==> config.mk <==
export PLATFORM = asap7
export DESIGN_NAME = vec_unpacker_flat
export DESIGN_NICKNAME = d
export VERILOG_FILES = /design/src/rtl/simd_pkg.sv /design/src/rtl/vec_unpacker_if.sv /design/src/rtl/vec_lane_mux.sv /design/src/rtl/vec_unpacker.sv /design/src/flat_wrapper.sv
export SDC_FILE = /design/constraint.sdc
export NUM_CORES = 1
export LEC_CHECK = 0
export ABC_AREA = 1
export BUFFER_PORTS_ARGS = -buffer_cell BUFx2_ASAP7_75t_R
export CELL_PAD_IN_SITES_DETAIL_PLACEMENT = 0
export CELL_PAD_IN_SITES_GLOBAL_PLACEMENT = 2
export CORE_ASPECT_RATIO = 1.5
export CORE_MARGIN = 2.5
export CORE_UTILIZATION = 34
export CORNER = TC
export DETAILED_ROUTE_END_ITERATION = 8
export PLACE_DENSITY = 0.78
export SLEW_MARGIN = 10
export SYNTH_ARGS = -nofsm -noshare
export SYNTH_HDL_FRONTEND = slang
export SYNTH_SLANG_ARGS = --single-unit
==> constraint.sdc <==
# times in ps, capacitances in fF
create_clock -name i_clk -period 270 [get_ports i_clk]
set_clock_uncertainty 15 [all_clocks]
set_input_delay 27 -clock i_clk [delete_from_list [all_inputs] [get_ports i_clk]]
set_output_delay 27 -clock i_clk [all_outputs]
set_load 2 [all_outputs]
==> src/rtl/simd_pkg.sv <==
// Shared SIMD vector types for the vector fifo unpacker.
// Lane geometry defaults and the unpacker state encoding.
package simd_pkg;

  localparam int VEC_WIDTH = 248;
  localparam int LANE_W = 31;
  localparam int NUM_LANES = VEC_WIDTH / LANE_W;
  localparam int LANE_IDX_W =
    (NUM_LANES > 1) ? $clog2(NUM_LANES) : 1;

  typedef logic [LANE_IDX_W-1:0] lane_idx_t;

  typedef enum logic {
    IDLE,
    STREAM
  } unpack_state_t;

endpackage

==> src/rtl/vec_unpacker_if.sv <==
// Fifo-head and element-stream bundle for vec_unpacker.
// slave = unpacker side, master = fifo/dispatch side.
interface vec_unpacker_if #(
  parameter int WIDTH = 248,
  parameter int LANE_W = 31
);

  logic [WIDTH-1:0]  fifo_data;
  logic              fifo_empty;
  logic              fifo_read;
  logic [LANE_W-1:0] elem_data;
  logic              elem_valid;
  logic              elem_ready;
  logic              elem_last;

  modport slave (
    input  fifo_data,
    input  fifo_empty,
    output fifo_read,
    output elem_data,
    output elem_valid,
    input  elem_ready,
    output elem_last
  );

  modport master (
    output fifo_data,
    output fifo_empty,
    input  fifo_read,
    input  elem_data,
    input  elem_valid,
    output elem_ready,
    input  elem_last
  );

endinterface

==> src/rtl/vec_lane_mux.sv <==
// Combinational lane select: picks element idx_i
// out of a packed vector word, lane 0 in the LSBs.
module vec_lane_mux #(
  parameter int WIDTH = 248,
  parameter int LANE_W = 31,
  parameter int IDX_W = 3
) (
  input  logic [WIDTH-1:0]  word_i,
  input  logic [IDX_W-1:0]  idx_i,
  output logic [LANE_W-1:0] elem_o
);

  localparam int NL = WIDTH / LANE_W;

  logic [LANE_W-1:0] lanes [NL];

  for (genvar k = 0; k < NL; k++) begin : g_lane
    assign lanes[k] = word_i[k*LANE_W +: LANE_W];
  end

  assign elem_o = lanes[idx_i];

endmodule

==> src/rtl/vec_unpacker.sv <==
// Pops vector words from a show-ahead fifo and streams their lanes.
// Optional counters: define VEC_UNPACK_STATS_EN.
module vec_unpacker
  import simd_pkg::*;
#(
  parameter int WIDTH = VEC_WIDTH,
  parameter int LANE_W = simd_pkg::LANE_W
) (
  input  logic  i_clk,
  input  logic  i_rstn,
  vec_unpacker_if.slave bus,
  input  logic  i_flush,
  output logic  o_busy
`ifdef VEC_UNPACK_STATS_EN
  ,
  output logic [31:0] o_words_popped,
  output logic [31:0] o_elems_sent
`endif
);

  localparam int NL = WIDTH / LANE_W;
  localparam int IDX_W = (NL > 1) ? $clog2(NL) : 1;

  if (WIDTH % LANE_W != 0) begin : g_bad_geom
    $error("vec_unpacker: WIDTH must be a multiple of LANE_W");
  end

  unpack_state_t     state_q;
  logic [IDX_W-1:0]  lane_q;
  logic [WIDTH-1:0]  hold_q;

  logic valid;
  logic last;
  logic xfer;
  logic pop;

  assign valid = (state_q == STREAM);
  assign last = (lane_q == IDX_W'(NL - 1));
  assign xfer = valid & bus.elem_ready;
  // Reload on the last-lane transfer keeps the stream bubble-free.
  assign pop = i_rstn & ~i_flush & ~bus.fifo_empty &
               (~valid | (xfer & last));

  always_ff @(posedge i_clk or negedge i_rstn) begin
    if (!i_rstn) begin
      state_q <= IDLE;
      lane_q <= '0;
      hold_q <= '0;
    end else if (i_flush) begin
      state_q <= IDLE;
      lane_q <= '0;
    end else if (pop) begin
      state_q <= STREAM;
      lane_q <= '0;
      hold_q <= bus.fifo_data;
    end else if (xfer) begin
      if (last) begin
        state_q <= IDLE;
        lane_q <= '0;
      end else begin
        lane_q <= lane_q + IDX_W'(1);
      end
    end
  end

  vec_lane_mux #(
    .WIDTH (WIDTH),
    .LANE_W(LANE_W),
    .IDX_W (IDX_W)
  ) u_mux (
    .word_i(hold_q),
    .idx_i (lane_q),
    .elem_o(bus.elem_data)
  );

  assign bus.fifo_read = pop;
  assign bus.elem_valid = valid;
  assign bus.elem_last = valid & last;
  assign o_busy = valid;

`ifdef VEC_UNPACK_STATS_EN
  logic [31:0] words_q;
  logic [31:0] elems_q;

  always_ff @(posedge i_clk or negedge i_rstn) begin
    if (!i_rstn) begin
      words_q <= '0;
      elems_q <= '0;
    end else begin
      if (pop) words_q <= words_q + 32'd1;
      if (xfer) elems_q <= elems_q + 32'd1;
    end
  end

  assign o_words_popped = words_q;
  assign o_elems_sent = elems_q;
`endif

endmodule
==> src/flat_wrapper.sv <==
// flat-port wrapper written by rule: the top's interface ports become plain ports
module vec_unpacker_flat import simd_pkg::*;
#(
  parameter int WIDTH = VEC_WIDTH,
  parameter int LANE_W = simd_pkg::LANE_W
)
  (i_clk, i_rstn, i_flush, o_busy, bus_fifo_data, bus_fifo_empty, bus_fifo_read, bus_elem_data, bus_elem_valid, bus_elem_ready, bus_elem_last);
  vec_unpacker_if #(.WIDTH(WIDTH), .LANE_W(LANE_W)) bus_i ();
  input  logic i_clk;
  input  logic i_rstn;
  input  logic i_flush;
  output logic o_busy;
  input wire logic [$bits(bus_i.fifo_data)-1:0] bus_fifo_data;
  input wire logic [$bits(bus_i.fifo_empty)-1:0] bus_fifo_empty;
  output wire logic [$bits(bus_i.fifo_read)-1:0] bus_fifo_read;
  output wire logic [$bits(bus_i.elem_data)-1:0] bus_elem_data;
  output wire logic [$bits(bus_i.elem_valid)-1:0] bus_elem_valid;
  input wire logic [$bits(bus_i.elem_ready)-1:0] bus_elem_ready;
  output wire logic [$bits(bus_i.elem_last)-1:0] bus_elem_last;
  assign bus_i.fifo_data = bus_fifo_data;
  assign bus_i.fifo_empty = bus_fifo_empty;
  assign bus_fifo_read = bus_i.fifo_read;
  assign bus_elem_data = bus_i.elem_data;
  assign bus_elem_valid = bus_i.elem_valid;
  assign bus_i.elem_ready = bus_elem_ready;
  assign bus_elem_last = bus_i.elem_last;
  vec_unpacker #(.WIDTH(WIDTH), .LANE_W(LANE_W)) u_core (.i_clk(i_clk), .i_rstn(i_rstn), .bus(bus_i), .i_flush(i_flush), .o_busy(o_busy));
endmodule
== After elaboration in Yosys (flattened, before gate mapping) ==
Cells that the tools add are included.

* Logic and storage cells: 32
* Register bits after elaboration: 252
* Output and inout bits: 35

* Multiplexer cells: 11
* Magnitude comparators: 1
* Equality and inequality tests: 1
* Add/sub/neg operators: 1
* Reductions and logical operators: 4
* Bitwise operators: 11

{| class="wikitable"
|+ Operators by type and width
! operator !! count
|-
| $bmux 31 s3 || 1
|-
| $mux 31 || 2
|-
| $mux 3 || 4
|-
| $and 1x1->1 || 6
|-
| $reduce_bool 3->1 || 2
|-
| $ge 4x4->1 const B || 1
|-
| $mux 1 || 4
|-
| $not 3->4 || 1
|-
| $reduce_and 2->1 || 2
|-
| $add 3x1->3 const B || 1
|-
| $eq 3x3->1 const B || 1
|-
| $not 1->1 || 3
|-
| $or 1x1->1 || 1
|}

== Longest topological paths before layout ==
Gate-level depths: netlist of the first run.

* Word-level depth: 6
* Depth in mapped cells: 9

== Modules after synthesis ==
From an unflattened synthesis of the first run, not the netlist that was laid out.

* Cells, all modules: 1901
* Area total of the unflattened synthesis: 291.440 um2

{| class="wikitable"
|+ By module, submodules not included
! module !! cells each !! area each (um2) !! instances !! sequential area each (um2)
|-
| vec_unpacker || 1386 || 240.147 || 1 || 95.528
|-
| vec_lane_mux || 515 || 51.292 || 1 || 0.000
|}

== Worst setup path before layout of the first run ==
OpenSTA, ideal clock, no wires.

* Path kind: register to output
* Start: reg u_core.lane_q[0]
* End: out bus_elem_data[29]
* Arrival: 237.3 ps
* Buffers on the path: 3
* Path slack: -9.3 ps
* Cell stages (with the launch flop): 9
* Path through: DFFASRHQNx1 > BUFx3 > INVx1 > BUFx2 > BUFx2 > NAND2x1 > AND3x1 > OAI21x1 > NAND2x1

* Cells in the longest elaborated chain, start to end: 4

{| class="wikitable"
|+ RTL lines
! what !! line !! text
|-
| start, declared || vec_unpacker.sv:29 || <nowiki>logic [IDX_W-1:0] lane_q;</nowiki>
|-
| start signal, assigned || vec_unpacker.sv:61 || <nowiki>lane_q <= lane_q + IDX_W'(1);</nowiki>
|-
| $not 3->4 (implied by the code) || vec_lane_mux.sv:21 || <nowiki>assign elem_o = lanes[idx_i];</nowiki>
|-
| $bmux 31 s3 || vec_lane_mux.sv:21 ||
|-
| $mux 31 (implied by the code) (2 in a row) || vec_lane_mux.sv:21 ||
|-
| end, declared || flat_wrapper.sv:16 || <nowiki>output wire logic [$bits(bus_i.elem_data)-1:0] bus_elem_data;</nowiki>
|}

Every way passes these cells. The select of a mux whose other input is x is not followed.

== Final worst setup path of the first run ==
* Start: reg u_core.lane_q[0]
* End: out bus_elem_data[20]

Same word-level chain as after synthesis.

==> results.md, run 1 <==
- Mapped Cells: 1787
- Dpl hpwl: 5650 µm
- Simple-gate share of the synthesized area: 0.286
- Lkg Pwr: 0.313 µW
- # rows: 118
- Clock slew at reported path FFs: 16 ps
- Most frequent cells in the layout: BUFx2, NAND2x1, OAI21x1, DFFASRHQNx1, TIEHIx1
- Die X: 26.4 µm
- Total grt overflow: 0
- Adder-cell share of the synthesized area: 0
- Ant. Diodes: 0
- Wire per inst: 2.35 µm
- Cts bufs inserted: 16
- Vias in the first global route: 18400
- # nets final: 3617
- GRT Resource Usage Total: 0.0914
- Most common cell after layout, fill and taps aside: BUFx2
- Syn. warnings: 1
- Max cap viols: 0
- Syn avg cell area: 0.131 µm²
- CP Launch Type: flip-flop
- CTS H-tree depth: 1
- Total Wirelength: 8500 µm
- GP Congestion: 0.579
- Router iterations before antenna repair: 4
- Synthesized area: 234 µm²
- Die Y: 37.1 µm
- CTS max path bufs: 3
- Largest net degree at the start of global routing: 114
- CP Class: flip-flop to output pin
- Complex-gate fraction of the synthesized area: 0.211
- CP Data Arrival Time: 341 ps
- Crit path max fanout: 26
- Period utilization: 1.42
- Critical Path RT: 228 ps
- Final worst slack: -113 ps
- 1st-iter DRT viols: 283
- Worst hold path class: primary input to flip-flop
- Post-DR vias/cell: 6.09
- Antenna-violating nets left: 0
- Die area: 982 µm²
- Fin crit period: 383 ps
- Worst Tran Pin Value: 249 ps
- Final setup viols: 287
- RSZ-0062 raised after global routing: yes
- # IOs: 288
- Slew Viols, Final: 0
- Largest family of logic cells by synthesized area: simple AND/OR/NAND/NOR gates
- Fraction of the yosys area taken by sequential cells: 0.408
- Maximum vdd ir drop: 0.00793 V
- First-pass GRT wire length: 11200 µm
- Xor/xnor cell area share of the yosys netlist: 0.000685
- Core Area: 681 µm²
- Final hold violations: 0
- Status: finished, violations left
- Failing checks: setup timing
- Fill count: 3221
- Pre-CTS setup slack: -30.5 ps
- Share of cells above drive strength 1: 0.481
- Clk Latency, worst-skew pair: 86 ps
- CP Capture Type: output pin
- Layout area overhead: 61.6%
- Fmax: 2610 MHz
- Seq cells post-synth: 252
- Initial Utilization: 0.344
- DRC viols: 0
- Max_slew headroom: 0.222
- Port bufs: 287
- CTS tree: done
- Clk sink count: 252
- Overall via count from detail_route: 22000
- Hold slack: 3.28 ps
- Pwr Density: 9800 mW/mm²
- Yosys cell types: 20
- Root buffer cell: BUFx8
[path summary, 6_finish.rpt]
path                                    start                  to  slack, ps  cells past startpoint
max reg2reg                  u_core.lane_q[0]   u_core.hold_q[35]        -98                     12
max in group asynchronous              i_rstn  u_core.hold_q[132]        113                      6
min                        bus_fifo_data[125]  u_core.hold_q[125]          3                      6
min in group asynchronous              i_rstn   u_core.hold_q[76]         14                      5
min reg2reg                  u_core.hold_q[2]    u_core.hold_q[2]         52                      3
max                          u_core.lane_q[0]   bus_elem_data[20]       -113                      7
[layout make-up]
class                           instances  area [µm²]  share of cell area
Tap cell                              236        6.88              0.0182
Inverter                              253        11.2              0.0296
Tie cell                              252        11.0              0.0291
Clock buffer                           24        5.79              0.0153
Sequential cell                       252        95.5               0.252
Timing Repair Buffer                 1438         126               0.333
Multi-Input combinational cell       1150         122               0.321
Clock inverter                          3       0.525             0.00139
Timing Repair inverter                  1      0.0875            0.000231
[cells by family (layout without fill, tap and decap cells)]
logic type | count (synthesis) | count (layout)
buffers and inverters | 384 | 1719
XOR/XNOR | 1 | 1
other | 1 | 252
flip-flops | 252 | 252
AO/OA/AOI/OAI | 384 | 384
AND/OR/NAND/NOR | 765 | 765
[sequential cells by signal, summed over array words and instances (netlist names)]
name                   cells
u_core.hold_q            248
u_core.lane_q              3
u_core.bus.elem_valid      1
[per-stage QoR]
step	utilization	TNS, ps	instances	area, µm²	total power [µW]
2_1_floorplan	-	-288	2038	245	2200
3_3_place_gp	0.407	-3908	2541	277	2500
3_5_place_dp	0.407	-5388	2541	277	2500
4_1_cts	0.489	-16743	3127	333	3550
5_1_grt	0.556	-24118	3609	379	3840
6_report	0.556	-20284	3609	379	3710
[cells in the mapped netlist (all sizes together)]
master	n	area, µm²
AND3	46	4.02
TIEHI	1	0.0437
XOR2	1	0.160
INV	253	11.1
NAND3	1	0.160
NOR2	32	2.80
NAND2	603	52.8
BUF	131	11.0
AND2	80	7.00
AO21	1	0.0875
AOI211	80	14.0
NOR3	1	0.160
DFFASRHQN	252	95.5
OR2	1	0.0875
AND4	1	0.102
AOI21	4	0.467
OAI21	299	34.9
[power by group]
group / internal, µW / total [µW] / switching, µW / leakage [µW]
registers: 1200 / 1370 / 172 / 0.0423
logic: 729 / 1480 / 752 / 0.262
clock network: 451 / 863 / 412 / 0.00930
total: 2380 / 3710 / 1340 / 0.313
[what timing repair did]
item / CTS / global route
pin swaps: 29 / 21
endpoints found under the setup margin: 285 / 287
resized for setup: 141 / 153
hold buffers: 523 / 464
cloned: 21 / 10
setup buffers: 15 / 8
hold endpoints to repair: 504 / 240
[per-layer routing]
| layer | GRT usage | wire (µm) | vias to the layer above |
|---|---|---|---|
| M1 | - | - | 8398 |
| M2 | 0.197 | 3020 | 12200 |
| M3 | 0.196 | 4420 | 1205 |
| M4 | 0.0260 | 754 | 183 |
| M5 | 0.0234 | 307 | 0 |
| M6 | 0 | 0 | 0 |
| M7 | 0 | 0 | - |
[critical path: stages, from the launching register on]
cell,delay [ps]
DFFASRHQNx1,65
BUFx6f,33
BUFx16f,27
AND2x2,34
AOI211x1,17
OAI21x1,20
NAND2x1,18
BUFx3,22
No activity file was read; power rests on OpenSTA's default activity.
==> inputs of run 2 (changes only) <==
--- a/config.mk
+++ b/config.mk
@@ -11,11 +11,13 @@
 export CELL_PAD_IN_SITES_GLOBAL_PLACEMENT = 2
 export CORE_ASPECT_RATIO = 1.5
 export CORE_MARGIN = 2.5
-export CORE_UTILIZATION = 34
+export CORE_UTILIZATION = 37
 export CORNER = TC
 export DETAILED_ROUTE_END_ITERATION = 8
-export PLACE_DENSITY = 0.78
+export PLACE_DENSITY = 0.79
 export SLEW_MARGIN = 10
 export SYNTH_ARGS = -nofsm -noshare
 export SYNTH_HDL_FRONTEND = slang
+export SYNTH_HIERARCHICAL = 1
+export SYNTH_MINIMUM_KEEP_SIZE = 0
 export SYNTH_SLANG_ARGS = --single-unit
==> results.md, run 2 <==
- Status: finished, violations left
- Failing checks: setup timing
- Hold slack: 1.82 ps
- Post-Layout Cell Count: 3713
- Wire per inst: 2.42 µm
- Dominant cell type by area after synthesis: DFFASRHQNx1
- Antenna-violating nets left: 0
- Die Y: 39.4 µm
- Port bufs: 287
- # IOs: 288
- Reg-to-reg setup timing slack: -80 ps
- Pwr Density: 9130 mW/mm²
- Layout area overhead: 52.1%
- Power share of the combinational group: 0.476
- Post-DR vias/cell: 6.14
- Synth async-reset ratio: 1.00
- Net Sw Frac: 0.393
- Total grt overflow: 0
- CP Launch Type: flip-flop
- Synthesized area: 291 µm²
- First-pass GRT wire length: 12500 µm
- GRT Resource Usage Total: 0.0911
- Top reg by flops: u_core/hold_q
- 1st-iter DRT viols: 306
- Adder-cell share of the synthesized area: 0
- Critical Path RT: 228 ps
- HP Start: bus_fifo_data[59]
- Vias in the first global route: 20300
- CP Data Arrival Time: 348 ps
- Max cap viols: 0
- Ranking of synthesized cells by area: DFFASRHQNx1, OAI21x1, NAND3x2
- Final worst slack: -120 ps
- Seq cells post-synth: 252
- Final hold violations: 0
- P_sw: 1590 µW
- Crit path max fanout: 13
- Largest family of logic cells by synthesized area: simple AND/OR/NAND/NOR gates
- CP Capture Type: output pin
- Root buffer cell: BUFx8
- Clk Latency, worst-skew pair: 88 ps
- Total Wirelength: 8980 µm
- Fraction of the yosys area taken by sequential cells: 0.328
- Period utilization: 1.44
- Ant. Diodes: 0
- Slew Viols, Final: 0
- Sequential Power Share: 0.309
- Pre-CTS setup slack: -35.8 ps
- Hold Path End: u_core/hold_q[59]
- Lkg Pwr: 0.371 µW
- Most common cell in the synthesized netlist: OAI21x1
- Fmax: 2570 MHz
- DRC viols: 0
- # nets final: 3704
- CTS tree: done
- Yosys cell types: 27
- Syn avg cell area: 0.153 µm²
- Worst Tran Pin Value: 228 ps
- Share of cells above drive strength 1: 0.535
- Clk sink count: 252
- Most frequent cells in the layout: BUFx2, OAI21x1, NOR2x1, DFFASRHQNx1, TIEHIx1
- Overall via count from detail_route: 22800
- Worst hold path class: primary input to flip-flop
- R2R Path End: u_core/hold_q[122]
- Initial Utilization: 0.375
- Hold path depth: 6
- Router iterations before antenna repair: 4
- # rows: 126
- CTS max path bufs: 3
- Fin Setup TNS: -18385 ps
- Mapped Cells: 1901
- Syn. warnings: 34
- DP Cell Count: 2684
- Maximum vdd ir drop: 0.00417 V
- Slowest stage cell, crit path: DFFASRHQNx1
- Cells on worst reg2reg path: 13
- Clk pwr share: 0.215
- Die X: 27.9 µm
- Total power draw: 4050 µW
- Final setup viols: 287
- Die area: 0.00110 mm²
- CTS H-tree depth: 1
- Core Area: 777 µm²
- Fin crit period: 390 ps
- Critical-path cell list: INVx3 > BUFx12f > BUFx12f > OAI21x1 > OAI21x1 > NOR2x1 > NOR2x1 > BUFx3
- Xor/xnor cell area share of the yosys netlist: 0.000550
- Simple-gate share of the synthesized area: 0.384
- Post-synth top area share: 0.328
- Dpl hpwl: 5950 µm
- CP Class: flip-flop to output pin
- Max incr delay on CP: 70 ps
- Largest net degree at the start of global routing: 114
- Max_slew headroom: 0.288
- Cts bufs inserted: 16
- RSZ-0062 raised after global routing: yes
- Complex-gate fraction of the synthesized area: 0.176
- GP Congestion: 0.563
- P_int: 2460 µW
- Top FF cell, synth: DFFASRHQNx1
- FF-to-FF Start: u_core/lane_q[0]
- Most common cell after layout, fill and taps aside: BUFx2
- Clock slew at reported path FFs: 19 ps
- Max FFs per register: 248
- Synth top cells by count: OAI21x1, NOR2x1, INVx1
-- run 2: cell families (layout without fill, tap and decap cells) --
| group | Yosys count | after routing |
|---|---|---|
| compound gates | 440 | 440 |
| xor+xnor | 1 | 1 |
| buf+inv | 419 | 1728 |
| flops | 252 | 252 |
| other cells | 1 | 252 |
| simple gates | 788 | 788 |
-- run 2: routing by layer --
layer  wire [µm]  track usage  vias up
M7             0            0        -
M5           316       0.0220        0
M6             0            0        0
M2          3190        0.202    13000
M4           704       0.0212      176
M1             -            -     8623
M3          4770        0.195     1036
-- run 2: layout make-up --
| type | instances | area (µm²) |
|---|---|---|
| clock buffers | 20 | 5.44 |
| clock inverters | 8 | 0.919 |
| fillers | 3501 | 334 |
| inverters | 260 | 11.8 |
| multi-input cells | 1229 | 177 |
| flip-flops and latches | 252 | 95.5 |
| well taps | 252 | 7.35 |
| tie cells | 252 | 11.0 |
| repair buffers | 1439 | 135 |
| repair inverters | 1 | 0.0875 |
-- run 2: timing repair --
item,in CTS,in global routing
hold endpoints to repair,427,220
setup buffers,38,36
endpoints found under the setup margin,284,287
pin swaps,43,93
hold buffers,558,344
gates resized for setup,304,103
gates cloned,37,7
-- run 2: through the flow --
| stage | area (µm²) | util |
|---|---|---|
| after floorplan | 303 | - |
| after global placement | 333 | 0.428 |
| after detailed placement | 333 | 0.428 |
| after CTS | 409 | 0.526 |
| after global routing | 443 | 0.571 |
| final | 443 | 0.571 |
-- run 2: worst max path at each step --
stage                     startpoint                 to  cells after the start
detailed placement  u_core/lane_q[0]  bus_elem_data[29]                      8
finish              u_core/lane_q[1]  bus_elem_data[29]                      8
global route        u_core/lane_q[0]  bus_elem_data[29]                      8
floorplan           u_core/lane_q[0]   bus_elem_data[0]                      9
global placement    u_core/lane_q[0]  bus_elem_data[29]                      8
CTS                 u_core/lane_q[0]  bus_elem_data[29]                      8
-- run 2: power by group through the flow --
stage / registers [µW] / logic (µW) / clock network (µW)
6_report: 1250 / 1930 / 868
5_1_grt: 1260 / 2020 / 909
4_1_cts: 1250 / 1800 / 879
3_5_place_dp: 1270 / 1470 / 0
3_3_place_gp: 1270 / 1460 / 0
2_1_floorplan: 1270 / 1180 / 0
-- run 2: critical path, delay by kind of cell (launching register included) --
family	cells	cell delay [ps]
compound gates	2	33
buf+inv	4	102
flops	1	70
simple gates	2	40
